===== src/rtl/morse_char_scheduler_if.sv =====
`default_nettype none
// ============================================================================
// Module      : morse_char_scheduler_if
// Description : Key-input and buzzer-handshake bundle for the Morse character
//               scheduler. The master is the scheduler. The slave is the
//               environment: the button front end plus the buzzer driver.
// Revision    : 1.0 - initial release
// ============================================================================
interface morse_char_scheduler_if;
    logic [4:0] key_code;     // character code from the button front end
    logic       key_valid;    // level, high while a key is held
    logic       buzzer_busy;  // driver busy flag
    logic       start;        // one-cycle start pulse to the driver
    logic [4:0] char_out;     // character held stable from start until done

    modport master (
        input  key_code,
        input  key_valid,
        input  buzzer_busy,
        output start,
        output char_out
    );

    modport slave (
        output key_code,
        output key_valid,
        output buzzer_busy,
        input  start,
        input  char_out
    );
endinterface
`default_nettype wire


===== src/rtl/morse_char_scheduler.sv =====
`default_nettype none
// ============================================================================
// Module      : morse_char_scheduler
// Description : Queues key presses in a small FIFO and issues them one at a
//               time to the Morse buzzer driver with a start/busy handshake.
//               A timed silence is enforced after every character.
//               Optional macro MORSE_SCHED_WORD_GAP_EN: code 31 becomes a
//               word-space token that only produces a 7/3-length gap.
// Revision    : 1.0 - initial release
// ============================================================================
module morse_char_scheduler #(
    parameter int CLK_HZ      = 25000000,
    parameter int DEPTH       = 8,
    parameter int GAP_MS      = 300,
    parameter int ACK_TIMEOUT = 15
) (
    input  wire logic                     clk,
    input  wire logic                     rst_n,
    morse_char_scheduler_if.master        bus,
    output logic [$clog2(DEPTH):0]        fifo_count,
    output logic                          overflow,
    output logic                          ack_err,
    output logic                          active
);
    localparam int AW       = $clog2(DEPTH);
    localparam int TICK_DIV = (CLK_HZ / 1000 > 0) ? CLK_HZ / 1000 : 1;
    localparam int PS_W     = (TICK_DIV > 1) ? $clog2(TICK_DIV) : 1;
    localparam int GAP_LONG = (7 * GAP_MS) / 3;
    localparam int GAP_W    = $clog2(GAP_LONG + 1);
    localparam int ACK_W    = $clog2(ACK_TIMEOUT + 1);
`ifdef MORSE_SCHED_WORD_GAP_EN
    localparam logic [4:0] WORD_TOKEN = 5'd31;
`endif

    typedef enum logic [2:0] {
        ST_IDLE      = 3'd0,
        ST_LOAD      = 3'd1,
        ST_START     = 3'd2,
        ST_WAIT_ACK  = 3'd3,
        ST_WAIT_DONE = 3'd4,
        ST_GAP       = 3'd5
    } state_t;

    state_t             state_q, state_d;
    logic [4:0]         mem_q [DEPTH];
    logic [4:0]         mem_d [DEPTH];
    logic [AW-1:0]      wr_ptr_q, wr_ptr_d;
    logic [AW-1:0]      rd_ptr_q, rd_ptr_d;
    logic [AW:0]        count_q, count_d;
    logic               key_valid_dly_q, key_valid_dly_d;
    logic               overflow_q, overflow_d;
    logic               ack_err_q, ack_err_d;
    logic               start_q, start_d;
    logic [4:0]         char_q, char_d;
    logic [ACK_W-1:0]   ack_cnt_q, ack_cnt_d;
    logic [PS_W-1:0]    ps_q, ps_d;
    logic [GAP_W-1:0]   gap_cnt_q, gap_cnt_d;
`ifdef MORSE_SCHED_WORD_GAP_EN
    logic               word_gap_q, word_gap_d;
`endif

    logic               push_req, push, pop, full, tick;
    logic [4:0]         head;
    logic [GAP_W-1:0]   gap_target;

    assign head = mem_q[rd_ptr_q];

    // FIFO bookkeeping: edge-detected push, pop only while loading a character
    always_comb begin
        key_valid_dly_d = bus.key_valid;
        push_req        = bus.key_valid & ~key_valid_dly_q;
        pop             = (state_q == ST_LOAD);
        full            = (count_q == (AW + 1)'(DEPTH));
        // a full FIFO still accepts a press when the head leaves on the same edge
        push            = push_req & (~full | pop);
        mem_d           = mem_q;
        if (push) begin
            mem_d[wr_ptr_q] = bus.key_code;
        end
        wr_ptr_d   = push ? wr_ptr_q + 1'b1 : wr_ptr_q;
        rd_ptr_d   = pop  ? rd_ptr_q + 1'b1 : rd_ptr_q;
        count_d    = count_q;
        case ({push, pop})
            2'b10:   count_d = count_q + 1'b1;
            2'b01:   count_d = count_q - 1'b1;
            default: count_d = count_q;
        endcase
        overflow_d = overflow_q | (push_req & ~push);
    end

    // Sequencer next state: load, start, handshake, then timed silence
    always_comb begin
        state_d    = state_q;
        start_d    = 1'b0;
        char_d     = char_q;
        ack_cnt_d  = ack_cnt_q;
        ack_err_d  = ack_err_q;
        ps_d       = ps_q;
        gap_cnt_d  = gap_cnt_q;
        tick       = (ps_q == PS_W'(TICK_DIV - 1));
`ifdef MORSE_SCHED_WORD_GAP_EN
        word_gap_d = word_gap_q;
        gap_target = word_gap_q ? GAP_W'(GAP_LONG - 1) : GAP_W'(GAP_MS - 1);
`else
        gap_target = GAP_W'(GAP_MS - 1);
`endif
        case (state_q)
            ST_IDLE: begin
                if (count_q != '0) begin
                    state_d = ST_LOAD;
                end
            end
            ST_LOAD: begin
`ifdef MORSE_SCHED_WORD_GAP_EN
                if (head == WORD_TOKEN) begin
                    word_gap_d = 1'b1;
                    ps_d       = '0;
                    gap_cnt_d  = '0;
                    state_d    = ST_GAP;
                end else
`endif
                begin
                    char_d  = head;
                    start_d = 1'b1;
                    state_d = ST_START;
`ifdef MORSE_SCHED_WORD_GAP_EN
                    word_gap_d = 1'b0;
`endif
                end
            end
            ST_START: begin
                ack_cnt_d = '0;
                state_d   = ST_WAIT_ACK;
            end
            ST_WAIT_ACK: begin
                if (bus.buzzer_busy) begin
                    state_d = ST_WAIT_DONE;
                end else if (ack_cnt_q == ACK_W'(ACK_TIMEOUT - 1)) begin
                    // driver never answered: give up on this character
                    ack_err_d = 1'b1;
                    ps_d      = '0;
                    gap_cnt_d = '0;
                    state_d   = ST_GAP;
                end else begin
                    ack_cnt_d = ack_cnt_q + 1'b1;
                end
            end
            ST_WAIT_DONE: begin
                if (!bus.buzzer_busy) begin
                    ps_d      = '0;
                    gap_cnt_d = '0;
                    state_d   = ST_GAP;
                end
            end
            ST_GAP: begin
                ps_d = tick ? '0 : ps_q + 1'b1;
                if (tick) begin
                    if (gap_cnt_q == gap_target) begin
                        state_d = ST_IDLE;
                    end else begin
                        gap_cnt_d = gap_cnt_q + 1'b1;
                    end
                end
            end
            default: state_d = ST_IDLE;
        endcase
    end

    // Control and status registers with asynchronous reset
    always_ff @(posedge clk or negedge rst_n) begin
        if (!rst_n) begin
            state_q         <= ST_IDLE;
            wr_ptr_q        <= '0;
            rd_ptr_q        <= '0;
            count_q         <= '0;
            key_valid_dly_q <= 1'b0;
            overflow_q      <= 1'b0;
            ack_err_q       <= 1'b0;
            start_q         <= 1'b0;
            char_q          <= '0;
            ack_cnt_q       <= '0;
            ps_q            <= '0;
            gap_cnt_q       <= '0;
`ifdef MORSE_SCHED_WORD_GAP_EN
            word_gap_q      <= 1'b0;
`endif
        end else begin
            state_q         <= state_d;
            wr_ptr_q        <= wr_ptr_d;
            rd_ptr_q        <= rd_ptr_d;
            count_q         <= count_d;
            key_valid_dly_q <= key_valid_dly_d;
            overflow_q      <= overflow_d;
            ack_err_q       <= ack_err_d;
            start_q         <= start_d;
            char_q          <= char_d;
            ack_cnt_q       <= ack_cnt_d;
            ps_q            <= ps_d;
            gap_cnt_q       <= gap_cnt_d;
`ifdef MORSE_SCHED_WORD_GAP_EN
            word_gap_q      <= word_gap_d;
`endif
        end
    end

    // FIFO storage; contents are meaningless until written, so no reset
    always_ff @(posedge clk) begin
        mem_q <= mem_d;
    end

    assign bus.start    = start_q;
    assign bus.char_out = char_q;
    assign fifo_count   = count_q;
    assign overflow     = overflow_q;
    assign ack_err      = ack_err_q;
    assign active       = (state_q != ST_IDLE);
endmodule
`default_nettype wire


===== src/flat_wrapper.sv =====
// flat-port wrapper written by rule: the top's interface ports become plain ports
module morse_char_scheduler_flat 
#(
    parameter int CLK_HZ      = 25000000,
    parameter int DEPTH       = 8,
    parameter int GAP_MS      = 300,
    parameter int ACK_TIMEOUT = 15
)
  (clk, rst_n, fifo_count, overflow, ack_err, active, bus_key_code, bus_key_valid, bus_buzzer_busy, bus_start, bus_char_out);
  morse_char_scheduler_if bus_i ();
  input  wire logic clk;
  input  wire logic rst_n;
  output logic [$clog2(DEPTH):0] fifo_count;
  output logic overflow;
  output logic ack_err;
  output logic active;
  input wire logic [$bits(bus_i.key_code)-1:0] bus_key_code;
  input wire logic [$bits(bus_i.key_valid)-1:0] bus_key_valid;
  input wire logic [$bits(bus_i.buzzer_busy)-1:0] bus_buzzer_busy;
  output wire logic [$bits(bus_i.start)-1:0] bus_start;
  output wire logic [$bits(bus_i.char_out)-1:0] bus_char_out;
  assign bus_i.key_code = bus_key_code;
  assign bus_i.key_valid = bus_key_valid;
  assign bus_i.buzzer_busy = bus_buzzer_busy;
  assign bus_start = bus_i.start;
  assign bus_char_out = bus_i.char_out;
  morse_char_scheduler #(.CLK_HZ(CLK_HZ), .DEPTH(DEPTH), .GAP_MS(GAP_MS), .ACK_TIMEOUT(ACK_TIMEOUT)) u_core (.clk(clk), .rst_n(rst_n), .bus(bus_i), .fifo_count(fifo_count), .overflow(overflow), .ack_err(ack_err), .active(active));
endmodule

===== config.mk =====
export PLATFORM = asap7
export DESIGN_NAME = morse_char_scheduler_flat
export DESIGN_NICKNAME = d
export VERILOG_FILES = /design/src/rtl/morse_char_scheduler_if.sv /design/src/rtl/morse_char_scheduler.sv /design/src/flat_wrapper.sv
export SDC_FILE = /design/constraint.sdc
export NUM_CORES = 1
export LEC_CHECK = 0
export BUFFER_PORTS_ARGS = -buffer_cell BUFx2_ASAP7_75t_R
export CAP_MARGIN = 20
export CORE_MARGIN = 1.2
export CORE_UTILIZATION = 60
export CORNER = WC
export DETAILED_ROUTE_END_ITERATION = 8
export PLACE_DENSITY = 0.8
export SYNTH_ARGS = -nofsm -noshare
export SYNTH_HDL_FRONTEND = slang
export SYNTH_SLANG_ARGS = --single-unit

===== constraint.sdc =====
# times in ps, capacitances in fF
create_clock -name clk -period 1060 [get_ports clk]
set_input_delay 106 -clock clk [delete_from_list [all_inputs] [get_ports clk]]
set_output_delay 106 -clock clk [all_outputs]
set_load 1 [all_outputs]

===== asap7_excerpts/config.mk =====
# Some lines of asap7/config.mk
# The design's config.mk overrides what is set with ?=.
export DONT_USE_CELLS          = *x1p*_ASAP7* *xp*_ASAP7*
export DONT_USE_CELLS          += SDF* ICG*
export PLACE_DENSITY ?= 0.60
export MIN_ROUTING_LAYER       ?= M2
export MIN_CLK_ROUTING_LAYER   ?= M4
export MAX_ROUTING_LAYER       ?= M7

===== asap7_excerpts/tech.lef =====
# Some lines of asap7/lef/asap7_tech_1x_201209.lef
LAYER M1
  TYPE ROUTING ;
  DIRECTION VERTICAL ;
  PITCH 0.036 ;
  WIDTH 0.018 ;
END M1
LAYER M2
  TYPE ROUTING ;
  DIRECTION HORIZONTAL ;
  WIDTH 0.018 ;
  PITCH 0.045 0.036 ;
END M2
LAYER M3
  TYPE ROUTING ;
  DIRECTION VERTICAL ;
  PITCH 0.036 ;
  WIDTH 0.018 ;
END M3
LAYER M4
  TYPE ROUTING ;
  DIRECTION HORIZONTAL ;
  PITCH 0.048 ;
  WIDTH 0.024 ;
END M4
LAYER M5
  TYPE ROUTING ;
  DIRECTION VERTICAL ;
  PITCH 0.048 ;
  WIDTH 0.024 ;
END M5
LAYER M6
  TYPE ROUTING ;
  DIRECTION HORIZONTAL ;
  PITCH 0.064 ;
  WIDTH 0.032 ;
END M6
LAYER M7
  TYPE ROUTING ;
  DIRECTION VERTICAL ;
  PITCH 0.064 ;
  WIDTH 0.032 ;
  TYPE ROUTING ;
  DIRECTION VERTICAL ;
END M7
# Some lines of asap7/lef/asap7sc7p5t_28_R_1x_220121a.lef
SITE asap7sc7p5t
  CLASS CORE ;
  SIZE 0.054 BY 0.270 ;
END asap7sc7p5t

===== asap7_excerpts/setRC.tcl =====
# Some lines of asap7/setRC.tcl
# Resistance in kohm and capacitance in fF, per um of wire. Final timing uses extracted values instead.
set_layer_rc -layer M2 -resistance 4.62311E-02 -capacitance 1.84542E-01
set_layer_rc -layer M3 -resistance 3.63251E-02 -capacitance 1.53955E-01
set_layer_rc -layer M4 -resistance 2.03083E-02 -capacitance 1.89434E-01
set_layer_rc -layer M5 -resistance 1.93005E-02 -capacitance 1.71593E-01
set_layer_rc -layer M6 -resistance 1.18619E-02 -capacitance 1.76146E-01
set_layer_rc -layer M7 -resistance 1.25311E-02 -capacitance 1.47030E-01
set_wire_rc -signal -resistance 3.23151E-02 -capacitance 1.73323E-01
set_wire_rc -clock -resistance 5.13971E-02 -capacitance 1.44549E-01

===== asap7_excerpts/cells.lib =====
/* An excerpt, not the whole library; the values are those that the flow read. Cells: for some kinds
   of gate, the type with the most total area after synthesis of run 1. Some cells of the worst
   setup path after synthesis of run 1 are included. Delay tables are given for some arcs of that
   path, cut to the rows and columns near its slews and loads. Of an arc's conditions, only those
   that set its delay on the path are kept. Further tables are examples, with their first few index
   points only. All files have the units and conditions of the first. Everything else is left out.
   */
/* asap7/lib/NLDM/asap7sc7p5t_INVBUF_RVT_SS_nldm_220122.lib.gz */
library (asap7sc7p5t_INVBUF_RVT_SS_nldm_211120) {
  delay_model : table_lookup;
  capacitive_load_unit (1,ff);
  leakage_power_unit : "1pW";
  time_unit : "1ps";
  voltage_unit : "1V";
  nom_temperature : 100;
  nom_voltage : 0.63;
  operating_conditions (PVT_0P63V_100C) {
    process : 1;
    temperature : 100;
    voltage : 0.63;
  }
  lu_table_template (delay_template_7x7_x1) {
    variable_1 : input_net_transition;
    variable_2 : total_output_net_capacitance;
  }
  cell (BUFx2_ASAP7_75t_R) {
    area : 0.0729;
    pin (Y) {
      direction : output;
      function : "A";
      max_capacitance : 92.16;
      timing () {
        related_pin : "A";
        timing_sense : positive_unate;
        timing_type : combinational;
        cell_rise (delay_template_7x7_x1) {
          index_1 ("20, 40, 80");
          index_2 ("5.76, 11.52, 23.04");
          values ( \
            "44.8399, 63.53, 100.531", \
            "51.6744, 70.2806, 107.291", \
            "62.1418, 80.8792, 117.768" \
          );
        }
      }
    }
    pin (A) {
      direction : input;
      capacitance : 0.5065;
      rise_capacitance : 0.5065;
      fall_capacitance : 0.506375;
    }
  }
  cell (INVx1_ASAP7_75t_R) {
    area : 0.04374;
    leakage_power () {
      value : 707.158;
    }
    pin (Y) {
      direction : output;
      function : "!A";
      max_capacitance : 46.08;
      timing () {
        related_pin : "A";
        timing_sense : negative_unate;
        timing_type : combinational;
        cell_rise (delay_template_7x7_x1) {
          index_1 ("20, 40");
          index_2 ("0.72, 1.44, 2.88");
          values ( \
            "15.21, 20.0288, 29.3156", \
            "20.1677, 26.8262, 36.9058" \
          );
        }
      }
    }
    pin (A) {
      direction : input;
      capacitance : 0.578766;
      rise_capacitance : 0.578766;
      fall_capacitance : 0.578112;
    }
  }
}
/* asap7/lib/NLDM/asap7sc7p5t_OA_RVT_SS_nldm_211120.lib.gz */
library (asap7sc7p5t_OA_RVT_SS_nldm_211120) {
  lu_table_template (delay_template_7x7_x1) {
    variable_1 : input_net_transition;
    variable_2 : total_output_net_capacitance;
  }
  cell (OA21x2_ASAP7_75t_R) {
    area : 0.10206;
    leakage_power () {
      value : 2495.68;
    }
    pin (Y) {
      direction : output;
      function : "(A1 * B) + (A2 * B)";
      max_capacitance : 92.16;
      timing () {
        related_pin : "B";
        timing_sense : positive_unate;
        timing_type : combinational;
        when : "(A1 * !A2)";
        cell_fall (delay_template_7x7_x1) {
          index_1 ("20, 40");
          index_2 ("1.44, 2.88");
          values ( \
            "30.3804, 34.8714", \
            "37.3183, 41.8519" \
          );
        }
      }
    }
    pin (A1) {
      direction : input;
      capacitance : 0.513005;
      rise_capacitance : 0.508331;
      fall_capacitance : 0.513005;
    }
    pin (A2) {
      direction : input;
      capacitance : 0.542924;
      rise_capacitance : 0.542924;
      fall_capacitance : 0.542145;
    }
    pin (B) {
      direction : input;
      capacitance : 0.531608;
      rise_capacitance : 0.531608;
      fall_capacitance : 0.525547;
    }
  }
}
/* asap7/lib/NLDM/asap7sc7p5t_SEQ_RVT_SS_nldm_220123.lib */
library (asap7sc7p5t_SEQ_RVT_SS_nldm_220123) {
  power_lut_template (passive_power_template_7x1) {
    variable_1 : input_transition_time;
  }
  cell (DFFASRHQNx1_ASAP7_75t_R) {
    area : 0.37908;
    leakage_power () {
      value : 4004.39;
    }
    pin (QN) {
      direction : output;
      function : "IQN";
      max_capacitance : 46.08;
    }
    pin (CLK) {
      direction : input;
      capacitance : 0.433982;
      rise_capacitance : 0.433982;
      fall_capacitance : 0.433396;
      internal_power () {
        when : "(!D * !RESETN * !SETN * !QN)";
        rise_power (passive_power_template_7x1) {
          index_1 ("5, 10, 20");
          values ( \
            "0.212268, 0.210696, 0.208206" \
          );
        }
      }
    }
    pin (D) {
      direction : input;
      capacitance : 0.527811;
      rise_capacitance : 0.527811;
      fall_capacitance : 0.521693;
    }
    pin (RESETN) {
      direction : input;
      capacitance : 0.704025;
      rise_capacitance : 0.704025;
      fall_capacitance : 0.701066;
    }
    pin (SETN) {
      direction : input;
      capacitance : 1.02641;
      rise_capacitance : 1.02641;
      fall_capacitance : 1.0259;
    }
    ff (IQN,IQNN) {
      clear : "!SETN";
      clocked_on : "CLK";
      next_state : "!D";
      preset : "!RESETN";
    }
  }
}
/* asap7/lib/NLDM/asap7sc7p5t_SIMPLE_RVT_SS_nldm_211120.lib.gz */
library (asap7sc7p5t_SIMPLE_RVT_SS_nldm_211120) {
  lu_table_template (delay_template_7x7_x1) {
    variable_1 : input_net_transition;
    variable_2 : total_output_net_capacitance;
  }
  cell (NAND2x1_ASAP7_75t_R) {
    area : 0.08748;
    leakage_power () {
      value : 1019.9;
    }
    pin (Y) {
      direction : output;
      function : "(!A) + (!B)";
      max_capacitance : 46.08;
      timing () {
        related_pin : "A";
        timing_sense : negative_unate;
        timing_type : combinational;
        cell_fall (delay_template_7x7_x1) {
          index_1 ("40, 80");
          index_2 ("1.44, 2.88");
          values ( \
            "22.4295, 29.7093", \
            "28.7459, 37.6811" \
          );
        }
      }
    }
    pin (A) {
      direction : input;
      capacitance : 0.924899;
      rise_capacitance : 0.924899;
      fall_capacitance : 0.89242;
    }
    pin (B) {
      direction : input;
      capacitance : 0.924444;
      rise_capacitance : 0.924352;
      fall_capacitance : 0.924444;
    }
  }
  cell (OR3x1_ASAP7_75t_R) {
    area : 0.08748;
    pin (Y) {
      direction : output;
      function : "(A) + (B) + (C)";
      max_capacitance : 46.08;
      timing () {
        related_pin : "B";
        timing_sense : positive_unate;
        timing_type : combinational;
        cell_fall (delay_template_7x7_x1) {
          index_1 ("20, 40, 80");
          index_2 ("1.44, 2.88");
          values ( \
            "51.1394, 60.1678", \
            "55.5064, 64.4964", \
            "63.2275, 72.5394" \
          );
        }
      }
    }
    pin (A) {
      direction : input;
      capacitance : 0.549179;
      rise_capacitance : 0.549179;
      fall_capacitance : 0.548439;
    }
    pin (B) {
      direction : input;
      capacitance : 0.510903;
      rise_capacitance : 0.504309;
      fall_capacitance : 0.510903;
    }
    pin (C) {
      direction : input;
      capacitance : 0.511424;
      rise_capacitance : 0.50249;
      fall_capacitance : 0.511424;
    }
  }
}

### Word-level counts from Yosys, hierarchy flattened

Cells that the tools add are included.
Widths: inputs -> output; s select.

| word-level totals | value |
|---|---|
| bits of input ports | 9 |
| flip-flop bits (word level) | 91 |
| word-level logic and storage cells | 102 |
| output and inout port bits | 13 |

| operators by class | value |
|---|---|
| mux-type cells | 29 |
| add/subtract/negate cells | 7 |
| magnitude comparators | 3 |
| bitwise operators | 11 |
| eq/ne operators | 20 |
| reduce and logical (&&, ||, !) cells | 12 |

Operator list:

| kind | count |
|---|---|
| $mux 15 | 4 |
| $mux 10 | 5 |
| $pmux 15 s3 | 1 |
| $bwmux 40 | 1 |
| $pmux 10 s3 | 1 |
| $mux 3 | 6 |
| $pmux 3 s6 | 1 |
| $pmux 4 s2 | 2 |
| $add 15x1->15 const B | 1 |
| $bmux 5 s3 | 1 |
| $demux 5 s3 | 1 |
| $eq 15x15->1 const B | 1 |
| $mux 5 | 3 |
| $add 10x1->10 const B | 1 |
| $eq 10x9->1 const B | 1 |
| $add 4x1->4 const B | 2 |
| $eq 4x4->1 const B | 2 |
| $ge 4x4->1 const B | 2 |
| $mux 4 | 2 |
| $ne 2x1->1 const B | 4 |
| $ne 2x2->1 const B | 4 |
| $not 3->4 | 2 |
| $add 3x1->3 const B | 2 |
| $eq 3x2->1 const B | 2 |
| other kinds (20) | 30 |

### Depth between registers and ports, before layout

Gate-level depths: netlist of run 1.

| logic depth | value |
|---|---|
| depth in word-level cells | 7 |
| depth in mapped cells | 10 |
| mapped depth without buffers | 9 |

### Worst setup path before layout of run 1

No wires, ideal clock.

| path | value |
|---|---|
| path type | flip-flop to flip-flop |
| start point | register u_core.state_q[1] |
| end point | register u_core.count_q[2], in the netlist u_core.fifo_count[2] |
| arrival time | 467.8 ps |
| buffers on the path | 1 |
| library setup time | 34.2 ps |
| stages on the path, launching flop included | 11 |
| clock period less this slack | 502.0 ps |
| data required time | 1025.8 ps |
| path slack | 558.0 ps |
| path through | DFFASRHQNx1 > BUFx2 > INVx1 > OR3x1 > INVx2 > NAND2x1 > INVx1 > FAx1 > OR4x1 > OA21x2 > XNOR2x2 |

| on the way | value |
|---|---|
| word-level cells in the longest chain between the ends | 5 |
| elaborated cells on any way between the ends | 7 |
| classes of those cells | eq/ne: 3; mux: 1; bitwise: 2; reduce/logical: 1 |

Ends and longest elaborated chain:

| item | RTL line | source |
|---|---|---|
| start, declared | morse_char_scheduler.sv:44 | `state_t state_q, state_d;` |
| start signal, assigned | morse_char_scheduler.sv:188 | `state_q <= state_d;` |
| $eq 3x1->1 * | morse_char_scheduler.sv:72 | `pop = (state_q == ST_LOAD);` |
| named net u_core.pop | morse_char_scheduler.sv:62 | `logic push_req, push, pop, full, tick;` |
| $or 1x1->1 | morse_char_scheduler.sv:75 | `push = push_req & (~full \| pop);` |
| $and 1x1->1 | morse_char_scheduler.sv:75 |  |
| $eq 2x1->1 / $eq 2x2->1 (equally long branches) | morse_char_scheduler.sv:83 | `case ({push, pop})` |
| $pmux 4 s2 / $reduce_bool 2->1 (equally long branches) | - |  |
| end signal, assigned | morse_char_scheduler.sv:191 | `count_q <= count_d;` |
| end, declared | morse_char_scheduler.sv:49 | `logic [AW:0] count_q, count_d;` |

The timed path passes the listed nets; every way through them passes the cells marked *.
A chain may end at the register's enable or synchronous reset.

### Worst setup path in the final report of run 1

Same ends and word-level chain as after synthesis.

### Cells and area after synthesis of run 1, for the excerpt's cell types

Cells by type:

| library cell | count | area (um^2) |
|---|---|---|
| DFFASRHQNx1 | 51 | 19.333 |
| NAND2x1 | 79 | 6.911 |
| OA21x2 | 53 | 5.409 |
| INVx1 | 66 | 2.887 |
| OR3x1 | 25 | 2.187 |
| BUFx2 | 25 | 1.822 |
| types not in the excerpt (29) | 227 | 32.193 |
| total | 526 | 70.742 |

### Slew, load and delay along the worst setup path after synthesis of run 1

No wires, ideal clock.

| start of the path | value |
|---|---|
| path type | flip-flop to flip-flop |
| clock arrival at the launching flip-flop | 0.0 ps |

Arc by arc:

| library cell | arc | edges | input slew (ps) | load capacitance (fF) | arc delay (ps) | output arrival (ps) |
|---|---|---|---|---|---|---|
| DFFASRHQNx1 | CLK -> QN | rise -> rise | 0.0 | 1.43 | 81.6 | 81.6 |
| BUFx2 | A -> Y | rise -> rise | 41.5 | 6.04 | 53.0 | 134.6 |
| INVx1 | A -> Y | rise -> fall | 48.5 | 1.53 | 25.9 | 160.5 |
| OR3x1 | B -> Y | fall -> fall | 27.1 | 1.61 | 53.8 | 214.3 |
| INVx2 | A -> Y | fall -> rise | 27.9 | 5.98 | 32.3 | 246.6 |
| NAND2x1 | A -> Y | rise -> fall | 47.0 | 1.63 | 24.6 | 271.1 |
| INVx1 | A -> Y | fall -> rise | 28.8 | 2.73 | 31.6 | 302.8 |
| FAx1 | CI -> CON | rise -> fall | 44.9 | 1.13 | 36.8 | 339.6 |
| OR4x1 | A -> Y | fall -> fall | 49.3 | 0.53 | 57.9 | 397.4 |
| OA21x2 | B -> Y | fall -> fall | 20.7 | 0.77 | 28.5 | 426.0 |
| XNOR2x2 | B -> Y | fall -> rise | 14.6 | 0.53 | 41.9 | 467.8 |

| end of the path | value |
|---|---|
| arrival time | 467.8 ps |
| data required time | 1025.8 ps |
| path slack | 558.0 ps |

==> results.py, run 1 <==
metrics = {
    "run_status": {
        "outcome": "finished, final reports clean",
    },
    "global_route": {
        "overflow": 0,
        "grt_util_all_layers_pct": 8.49,
        "grt_max_degree": 35,
        "grt_pass1_wl_mm": 2.02,
        "grt_pass1_vias": 4371,
    },
    "sta": {
        "min_period_over_period_pct": 58.9,
        "fin_crit_ps": 624,
        "rsz0062_at_grt": "false",
        "finalHoldViolCount": 0,
        "setup_tns_ps": 0,
        "setup_violations": 0,
        "finalClockSkew_ps": 6.72,
        "timing.hold.ws_ps": 10.1,
        "max_freq_ghz": 1.60,
        "max_slew_margin_pct": 16.7,
        "slew_violations": 0,
        "worst_pin_slew_ps": 267,
    },
    "synth": {
        "yosysWarnings": 1,
        "yosysSeqAreaShare_pct": 43.8,
        "synth_area_sq_um": 70.7,
        "ys_ff_latch": 91,
        "syn_area_per_cell_sq_um": 0.134,
        "ys_types": 35,
        "synth_cells": 526,
        "synth_ff_type": "DFFASRHQNx1",
        "async_reset_ff_share_pct": 56.0,
    },
    "floorplanning": {
        "io_pins": 22,
        "core_sq_um": 114,
        "start_util_pct": 62.2,
        "die_w_microns": 13.3,
        "die_h_microns": 13.3,
        "die-area_sq_um": 176,
        "rows": 39,
    },
    "drt": {
        "wl_m4_microns": 90,
        "dr.pass1.iters": 4,
        "ant_nets": 0,
        "highest-signal-layer": "M5",
        "first_iter_violations": 131,
        "vias": 4769,
        "wl_m3_microns": 617,
        "wl_per_cell_microns": 1.78,
        "wl_mm": 1.19,
        "wl_m2_microns": 458,
        "routed_via_density": 7.16,
        "drc": 0,
    },
    "power": {
        "vdd_drop_max_mv": 2.07,
        "leakage_uw": 0.742,
        "p_per_area_mw_per_mm2": 4530,
    },
    "setup_path": {
        "required_ps": 1126,
        "critical_path_class": "flip-flop to flip-flop",
        "start_kind": "flip-flop",
        "worst-path-max-fanout": 11,
        "r2r_slack_ps": 436,
        "worstPathArrival_ps": 691,
        "worstSetupEndpointType": "flip-flop",
    },
    "clock_network": {
        "htreeDepth": 3,
        "cts_tree": "built",
        "cts_resized": 0,
        "cts.hold.buffers_added": 0,
        "cts_made_buffers": 9,
        "clock-sinks": 91,
        "clock_path_buffers": 2,
        "path_clk_slew_ps": 40,
        "clock_latency_ps": 95,
        "clockRootBuffer": "BUFx4",
        "post-cts-setup-buffer-count": 0,
    },
    "place": {
        "gp_congestion": 0.533,
        "place_hpwl_microns": 857,
        "portBuffers": 21,
    },
    "cells_and_area": {
        "syn2layout_area_growth_pct": 8.74,
        "drive_gt1_share_pct": 26.5,
        "fin_nets": 593,
        "antenna_cells": 0,
        "fillers": 598,
    },
    "job": {
        "drv_cap": 0,
    },
    "worst_hold_path": {
        "hold_class": "input pin to flip-flop",
    },
}
## worst max-delay path, cell delays in order, from the launching register on
cell         delay [ps]
DFFASRHQNx1         146
INVx1                43
OR3x1                99
INVx2                61
NAND2x1              31
INVx1                41
FAx1                 42
OR4x1                60
OA21x2               30
XNOR2x2              42
## through the flow
| step | util [%] | cell area, sq um | power, uW | setup slack [ps] | instances |
|---|---|---|---|---|---|
| after floorplan | - | 72.9 | 278 | 558 | 576 |
| after detailed placement | 65.8 | 74.8 | 296 | 450 | 650 |
| after CTS | 67.6 | 76.9 | 349 | 441 | 666 |
| after global placement | 65.8 | 74.8 | 294 | 462 | 650 |
| after global routing | 67.6 | 76.9 | 362 | 421 | 666 |
| final | 67.6 | 76.9 | 349 | 436 | 666 |
## area by class of cell
type                    instances  area [sq um]  share of cell area (%)
multi-input cells             339          34.6                    45.0
flip-flops and latches         91          31.0                    40.3
inverters                      68          3.00                    3.90
well taps                      78          2.27                    2.96
tie cells                      51          2.23                    2.90
clock buffers                  12          1.76                    2.29
repair buffers                 23          1.68                    2.18
clock inverters                 4         0.335                   0.436
## per-layer routing
metal,GRT usage (%),up-vias
M3,18.0,209
M6,0,0
M4,2.21,26
M2,19.1,2680
M5,1.90,0
M7,0,-
M1,-,1854
## logic make-up (layout without fill, tap and decap cells)
| group | count (synthesis) | in the layout | synth area share [%] |
|---|---|---|---|
| AOI/OAI and AO/OA | 131 | 131 | 20.9 |
| other | 1 | 51 | 0.0618 |
| adders and majority gates | 1 | 1 | 0.289 |
| buffers and inverters | 95 | 107 | 7.15 |
| DFF | 91 | 91 | 43.8 |
| and+or+nand+nor | 196 | 196 | 25.3 |
| xor gates and xnor gates | 11 | 11 | 2.49 |
## worst paths after layout
path | startpoint | to | depth (start not counted)
min in group asynchronous | rst_n | u_core.gap_cnt_q[3]$_DFFE_PN0P_ | 1
min reg2reg | u_core.overflow$_DFF_PN0_ | u_core.overflow$_DFF_PN0_ | 1
max in group asynchronous | rst_n | u_core.state_q[0]$_DFFE_PN0P_ | 2
max reg2reg | u_core.state_q[1]$_DFFE_PN0P_ | u_core.fifo_count[2]$_DFFE_PN0P_ | 9
min | bus_key_valid | u_core.key_valid_dly_q$_DFF_PN0_ | 1
max | u_core.state_q[1]$_DFFE_PN0P_ | u_core.fifo_count[2]$_DFFE_PN0P_ | 9
## power by group
group / internal [uW] / switching (uW)
logic: 80.9 / 65.3
clock network: 27.1 / 27.2
registers: 117 / 30.0
## cells in the mapped netlist (2+ instances only)
library cell  count  share of area [%]
OR4x1            11                1.6
AO32x1            3               0.49
INVx2             2               0.16
OR3x1            25                3.1
AO21x1           25                3.1
NOR2x1           18                2.2
XNOR2x2          10                2.3
OR5x1            13                2.1
OA31x2            3               0.93
BUFx2            25                2.6
AND2x2           12                1.5
AOI211x1          2               0.49
AOI21x1           4               0.66
AND5x1            5               0.82
AND3x1           25                3.1
OR2x2             6               0.74
OA21x2           53                7.6
AO31x2            3               0.99
DFFASRHQNx1      51                 27
OAI21x1           8                1.3
NAND2x1          79                9.8
DFFHQNx1         40                 16
OA211x2          26                4.3
INVx1            66                4.1
## registers in the layout (all words and copies together), names as in the netlist
name,flops
u_core.mem_q,40
u_core.ps_q,15
u_core.gap_cnt_q,10
u_core.bus.char_out,5
u_core.ack_cnt_q,4
u_core.fifo_count,4
u_core.rd_ptr_q,3
u_core.state_q,3
u_core.wr_ptr_q,3
u_core.ack_err,1
u_core.bus.start,1
u_core.key_valid_dly_q,1
u_core.overflow,1
## cells in the final DEF (no fill, tap or decap), drive strengths merged, types with 4 or more instances in the layout
cell type | Yosys | layout
XNOR2 | 10 | 10
DFFHQN | 40 | 40
AND3 | 25 | 25
AO21 | 25 | 25
BUF | 27 | 35
OR4 | 11 | 11
TIEHI | 1 | 51
AOI21 | 4 | 4
OR3 | 25 | 25
OR5 | 13 | 13
NOR2 | 18 | 18
AND2 | 12 | 12
OA21 | 53 | 53
OAI21 | 8 | 8
AND5 | 5 | 5
OR2 | 6 | 6
OA211 | 26 | 26
INV | 68 | 72
DFFASRHQN | 51 | 51
NAND2 | 79 | 79
Note: power is estimated with default switching activity, not from simulation.
==> run 2: changes to the inputs <==
--- a/config.mk
+++ b/config.mk
@@ -8,10 +8,10 @@
 export BUFFER_PORTS_ARGS = -buffer_cell BUFx2_ASAP7_75t_R
 export CAP_MARGIN = 20
 export CORE_MARGIN = 1.2
-export CORE_UTILIZATION = 60
+export CORE_UTILIZATION = 56
 export CORNER = WC
 export DETAILED_ROUTE_END_ITERATION = 8
-export PLACE_DENSITY = 0.8
+export PLACE_DENSITY = 0.78
 export SYNTH_ARGS = -nofsm -noshare
 export SYNTH_HDL_FRONTEND = slang
 export SYNTH_SLANG_ARGS = --single-unit
==> constraint.sdc (replaced) <==
# times in ps, capacitances in fF
create_clock -name clk -period 510 [get_ports clk]
set_input_delay 51 -clock clk [delete_from_list [all_inputs] [get_ports clk]]
set_output_delay 51 -clock clk [all_outputs]
set_load 1 [all_outputs]
==> run 2 against run 1 <==
Net effect: wire length grew 2.5%; via count grew 1.2%; first-iteration DRC count shrank 22%; worst hold slack worse by 5.3 ps; power is 110% higher; largest cell class unchanged; worst setup slack got worse by 410 ps; maximum frequency is 28% higher; non-clock buffer count is 28 higher; sequential cell count unchanged; clock skew up 1.6 ps; sequential share of layout area shrank 1.2 points.
==> results.py, run 2 (synthesis results as in run 1) <==
metrics = {
    "run_status": {
        "outcome": "finished, final reports clean",
    },
    "global_route": {
        "grtUsagem3_pct": 16.5,
        "grt.busiest_layer": "M2",
        "grt_pass1_vias": 4406,
        "grt_util_m2_pct": 19.2,
        "grt_util_all_layers_pct": 8.21,
        "grt_pass1_wl_mm": 1.99,
        "m4_usage_pct": 1.72,
        "overflow": 0,
        "grt_max_degree": 44,
    },
    "floorplanning": {
        "start_util_pct": 57.2,
        "io_pins": 22,
        "die_w_microns": 13.6,
        "die_h_microns": 13.6,
        "rows": 41,
        "die-area_sq_um": 186,
        "core_sq_um": 124,
    },
    "sta": {
        "slew_violations": 0,
        "timing.hold.ws_ps": 4.78,
        "finalHoldViolCount": 0,
        "rsz0062_at_grt": "false",
        "setup_tns_ps": 0,
        "min_period_over_period_pct": 95.6,
        "worst_pin_slew_ps": 188,
        "setup_violations": 0,
        "finalClockSkew_ps": 8.30,
        "max_slew_margin_pct": 41.2,
        "fin_crit_ps": 487,
        "max_freq_ghz": 2.05,
    },
    "drt": {
        "ant_nets": 0,
        "routed_via_density": 6.92,
        "first_iter_violations": 102,
        "wl_mm": 1.22,
        "vias": 4827,
        "dr.pass1.iters": 4,
        "drc": 0,
        "wl_per_cell_microns": 1.74,
    },
    "setup_path": {
        "worstPathArrival_ps": 555,
        "critical_path_class": "flip-flop to flip-flop",
        "r2r-end": "u_core.fifo_count[2]$_DFFE_PN0P_",
        "required_ps": 578,
        "worst-path-max-fanout": 10,
        "worstRegToRegCells": 8,
        "r2r_slack_ps": 23,
        "r2r-start": "u_core.state_q[0]$_DFFE_PN0P_",
        "worstSetupEndpointType": "flip-flop",
        "start_kind": "flip-flop",
    },
    "clock_network": {
        "post-cts-setup-buffer-count": 0,
        "cts_tree": "built",
        "path_clk_slew_ps": 44,
        "cts_resized": 0,
        "cts.hold.buffers_added": 4,
        "cts_made_buffers": 9,
        "clock-sinks": 91,
        "clock_latency_ps": 97,
        "clockRootBuffer": "BUFx4",
        "clock_path_buffers": 2,
        "htreeDepth": 3,
    },
    "cells_and_area": {
        "reg_top3": "u_core.mem_q x40, u_core.ps_q x15, u_core.gap_cnt_q x10",
        "fin_cells": 698,
        "drive_gt1_share_pct": 29.9,
        "fillers": 653,
        "antenna_cells": 0,
        "fin_nets": 621,
        "final_core_util_pct": 64.0,
        "largest_register_ffs": 40,
        "final_cell_mix": "79 x NAND2x1, 66 x INVx1, 53 x OA21x2",
        "multi_input_area_sq_um": 34.6,
        "seq_area_sq_um": 31.0,
        "final_common_cell": "NAND2x1",
        "largest-register": "u_core.mem_q",
        "syn2layout_area_growth_pct": 12.0,
    },
    "job": {
        "drv_cap": 0,
    },
    "place": {
        "portBuffers": 21,
        "dp_cells": 674,
        "place_hpwl_microns": 875,
        "gp_congestion": 0.552,
    },
    "power": {
        "pwr-share-clk_pct": 16.0,
        "power.total_uw": 740,
        "switching_power_uw": 258,
        "leakage_uw": 0.780,
        "p_sw_share_pct": 34.9,
        "vdd_drop_max_mv": 5.74,
        "pwr-share-seq_pct": 39.1,
        "p_int_uw": 481,
        "combPwrFrac_pct": 44.9,
        "p_per_area_mw_per_mm2": 9340,
    },
    "worst_hold_path": {
        "hold_path_end": "u_core.mem_q[9]$_DFFE_PP_",
        "hold_class": "input pin to flip-flop",
        "hold_depth": 2,
        "hold_path.startpoint": "bus_key_code[4]",
    },
}
==> run 2: changes by cell type in the layout (fill, tap and decap cells not counted) <==
cell / before / now
BUFx3: 0 / 2
BUFx24: 1 / 2
INVx5: 0 / 2
BUFx10: 2 / 0
INVx3: 3 / 2
INVx6: 1 / 0
BUFx2: 23 / 50
==> run 2: worst max-delay path, stage by stage (launching register included) <==
cell	delay, ps
DFFASRHQNx1	139
OR3x1	69
INVx2	18
NAND2x1	21
INVx1	39
FAx1	42
OR4x1	61
OA21x2	30
XNOR2x2	42
==> run 2: area by class of cell <==
type / count / area share, %
clock buffers: 12 / 2.36
clock inverters: 4 / 0.442
inverters: 68 / 3.79
multi-input cells: 339 / 43.7
flip-flops and latches: 91 / 39.1
well taps: 82 / 3.02
tie cells: 51 / 2.82
repair buffers: 51 / 4.73
==> run 2: power by group through the flow <==
stage / Clock, uW / Combinational [uW] / Sequential (uW)
4_1_cts: 120 / 331 / 290
2_1_floorplan: 0 / 286 / 291
3_5_place_dp: 0 / 329 / 295
6_report: 118 / 332 / 290
5_1_grt: 124 / 349 / 294
3_3_place_gp: 0 / 325 / 294
==> run 2: per-layer routing <==
layer / wire (microns) / up-vias / share of wire, %
M1: - / 1910 / -
M2: 479 / 2672 / 39
M3: 619 / 209 / 51
M4: 84 / 31 / 6.9
M5: 31 / 3 / 2.5
M6: 0 / 2 / 0
M7: 0 / - / 0
==> run 2: worst max path at each step <==
stage | startpoint | endpoint | slack [ps] | cells after the start
final | u_core.state_q[0]$_DFFE_PN0P_ | u_core.fifo_count[2]$_DFFE_PN0P_ | 23 | 8
after global routing | u_core.state_q[0]$_DFFE_PN0P_ | u_core.fifo_count[2]$_DFFE_PN0P_ | 8 | 8
after CTS | u_core.state_q[0]$_DFFE_PN0P_ | u_core.fifo_count[2]$_DFFE_PN0P_ | 23 | 8
after detailed placement | u_core.state_q[0]$_DFFE_PN0P_ | u_core.fifo_count[2]$_DFFE_PN0P_ | 31 | 8
after global placement | u_core.state_q[0]$_DFFE_PN0P_ | u_core.fifo_count[2]$_DFFE_PN0P_ | 42 | 8
after floorplan | u_core.state_q[1]$_DFFE_PN0P_ | u_core.fifo_count[2]$_DFFE_PN0P_ | 8 | 10
==> run 2: per-stage QoR <==
stage	worst slack (ps)	instance area [sq um]
2_1_floorplan	7.95	72.9
3_3_place_gp	42.1	76.4
3_5_place_dp	30.8	76.4
4_1_cts	23.3	78.9
5_1_grt	8.45	79.2
6_report	22.5	79.2
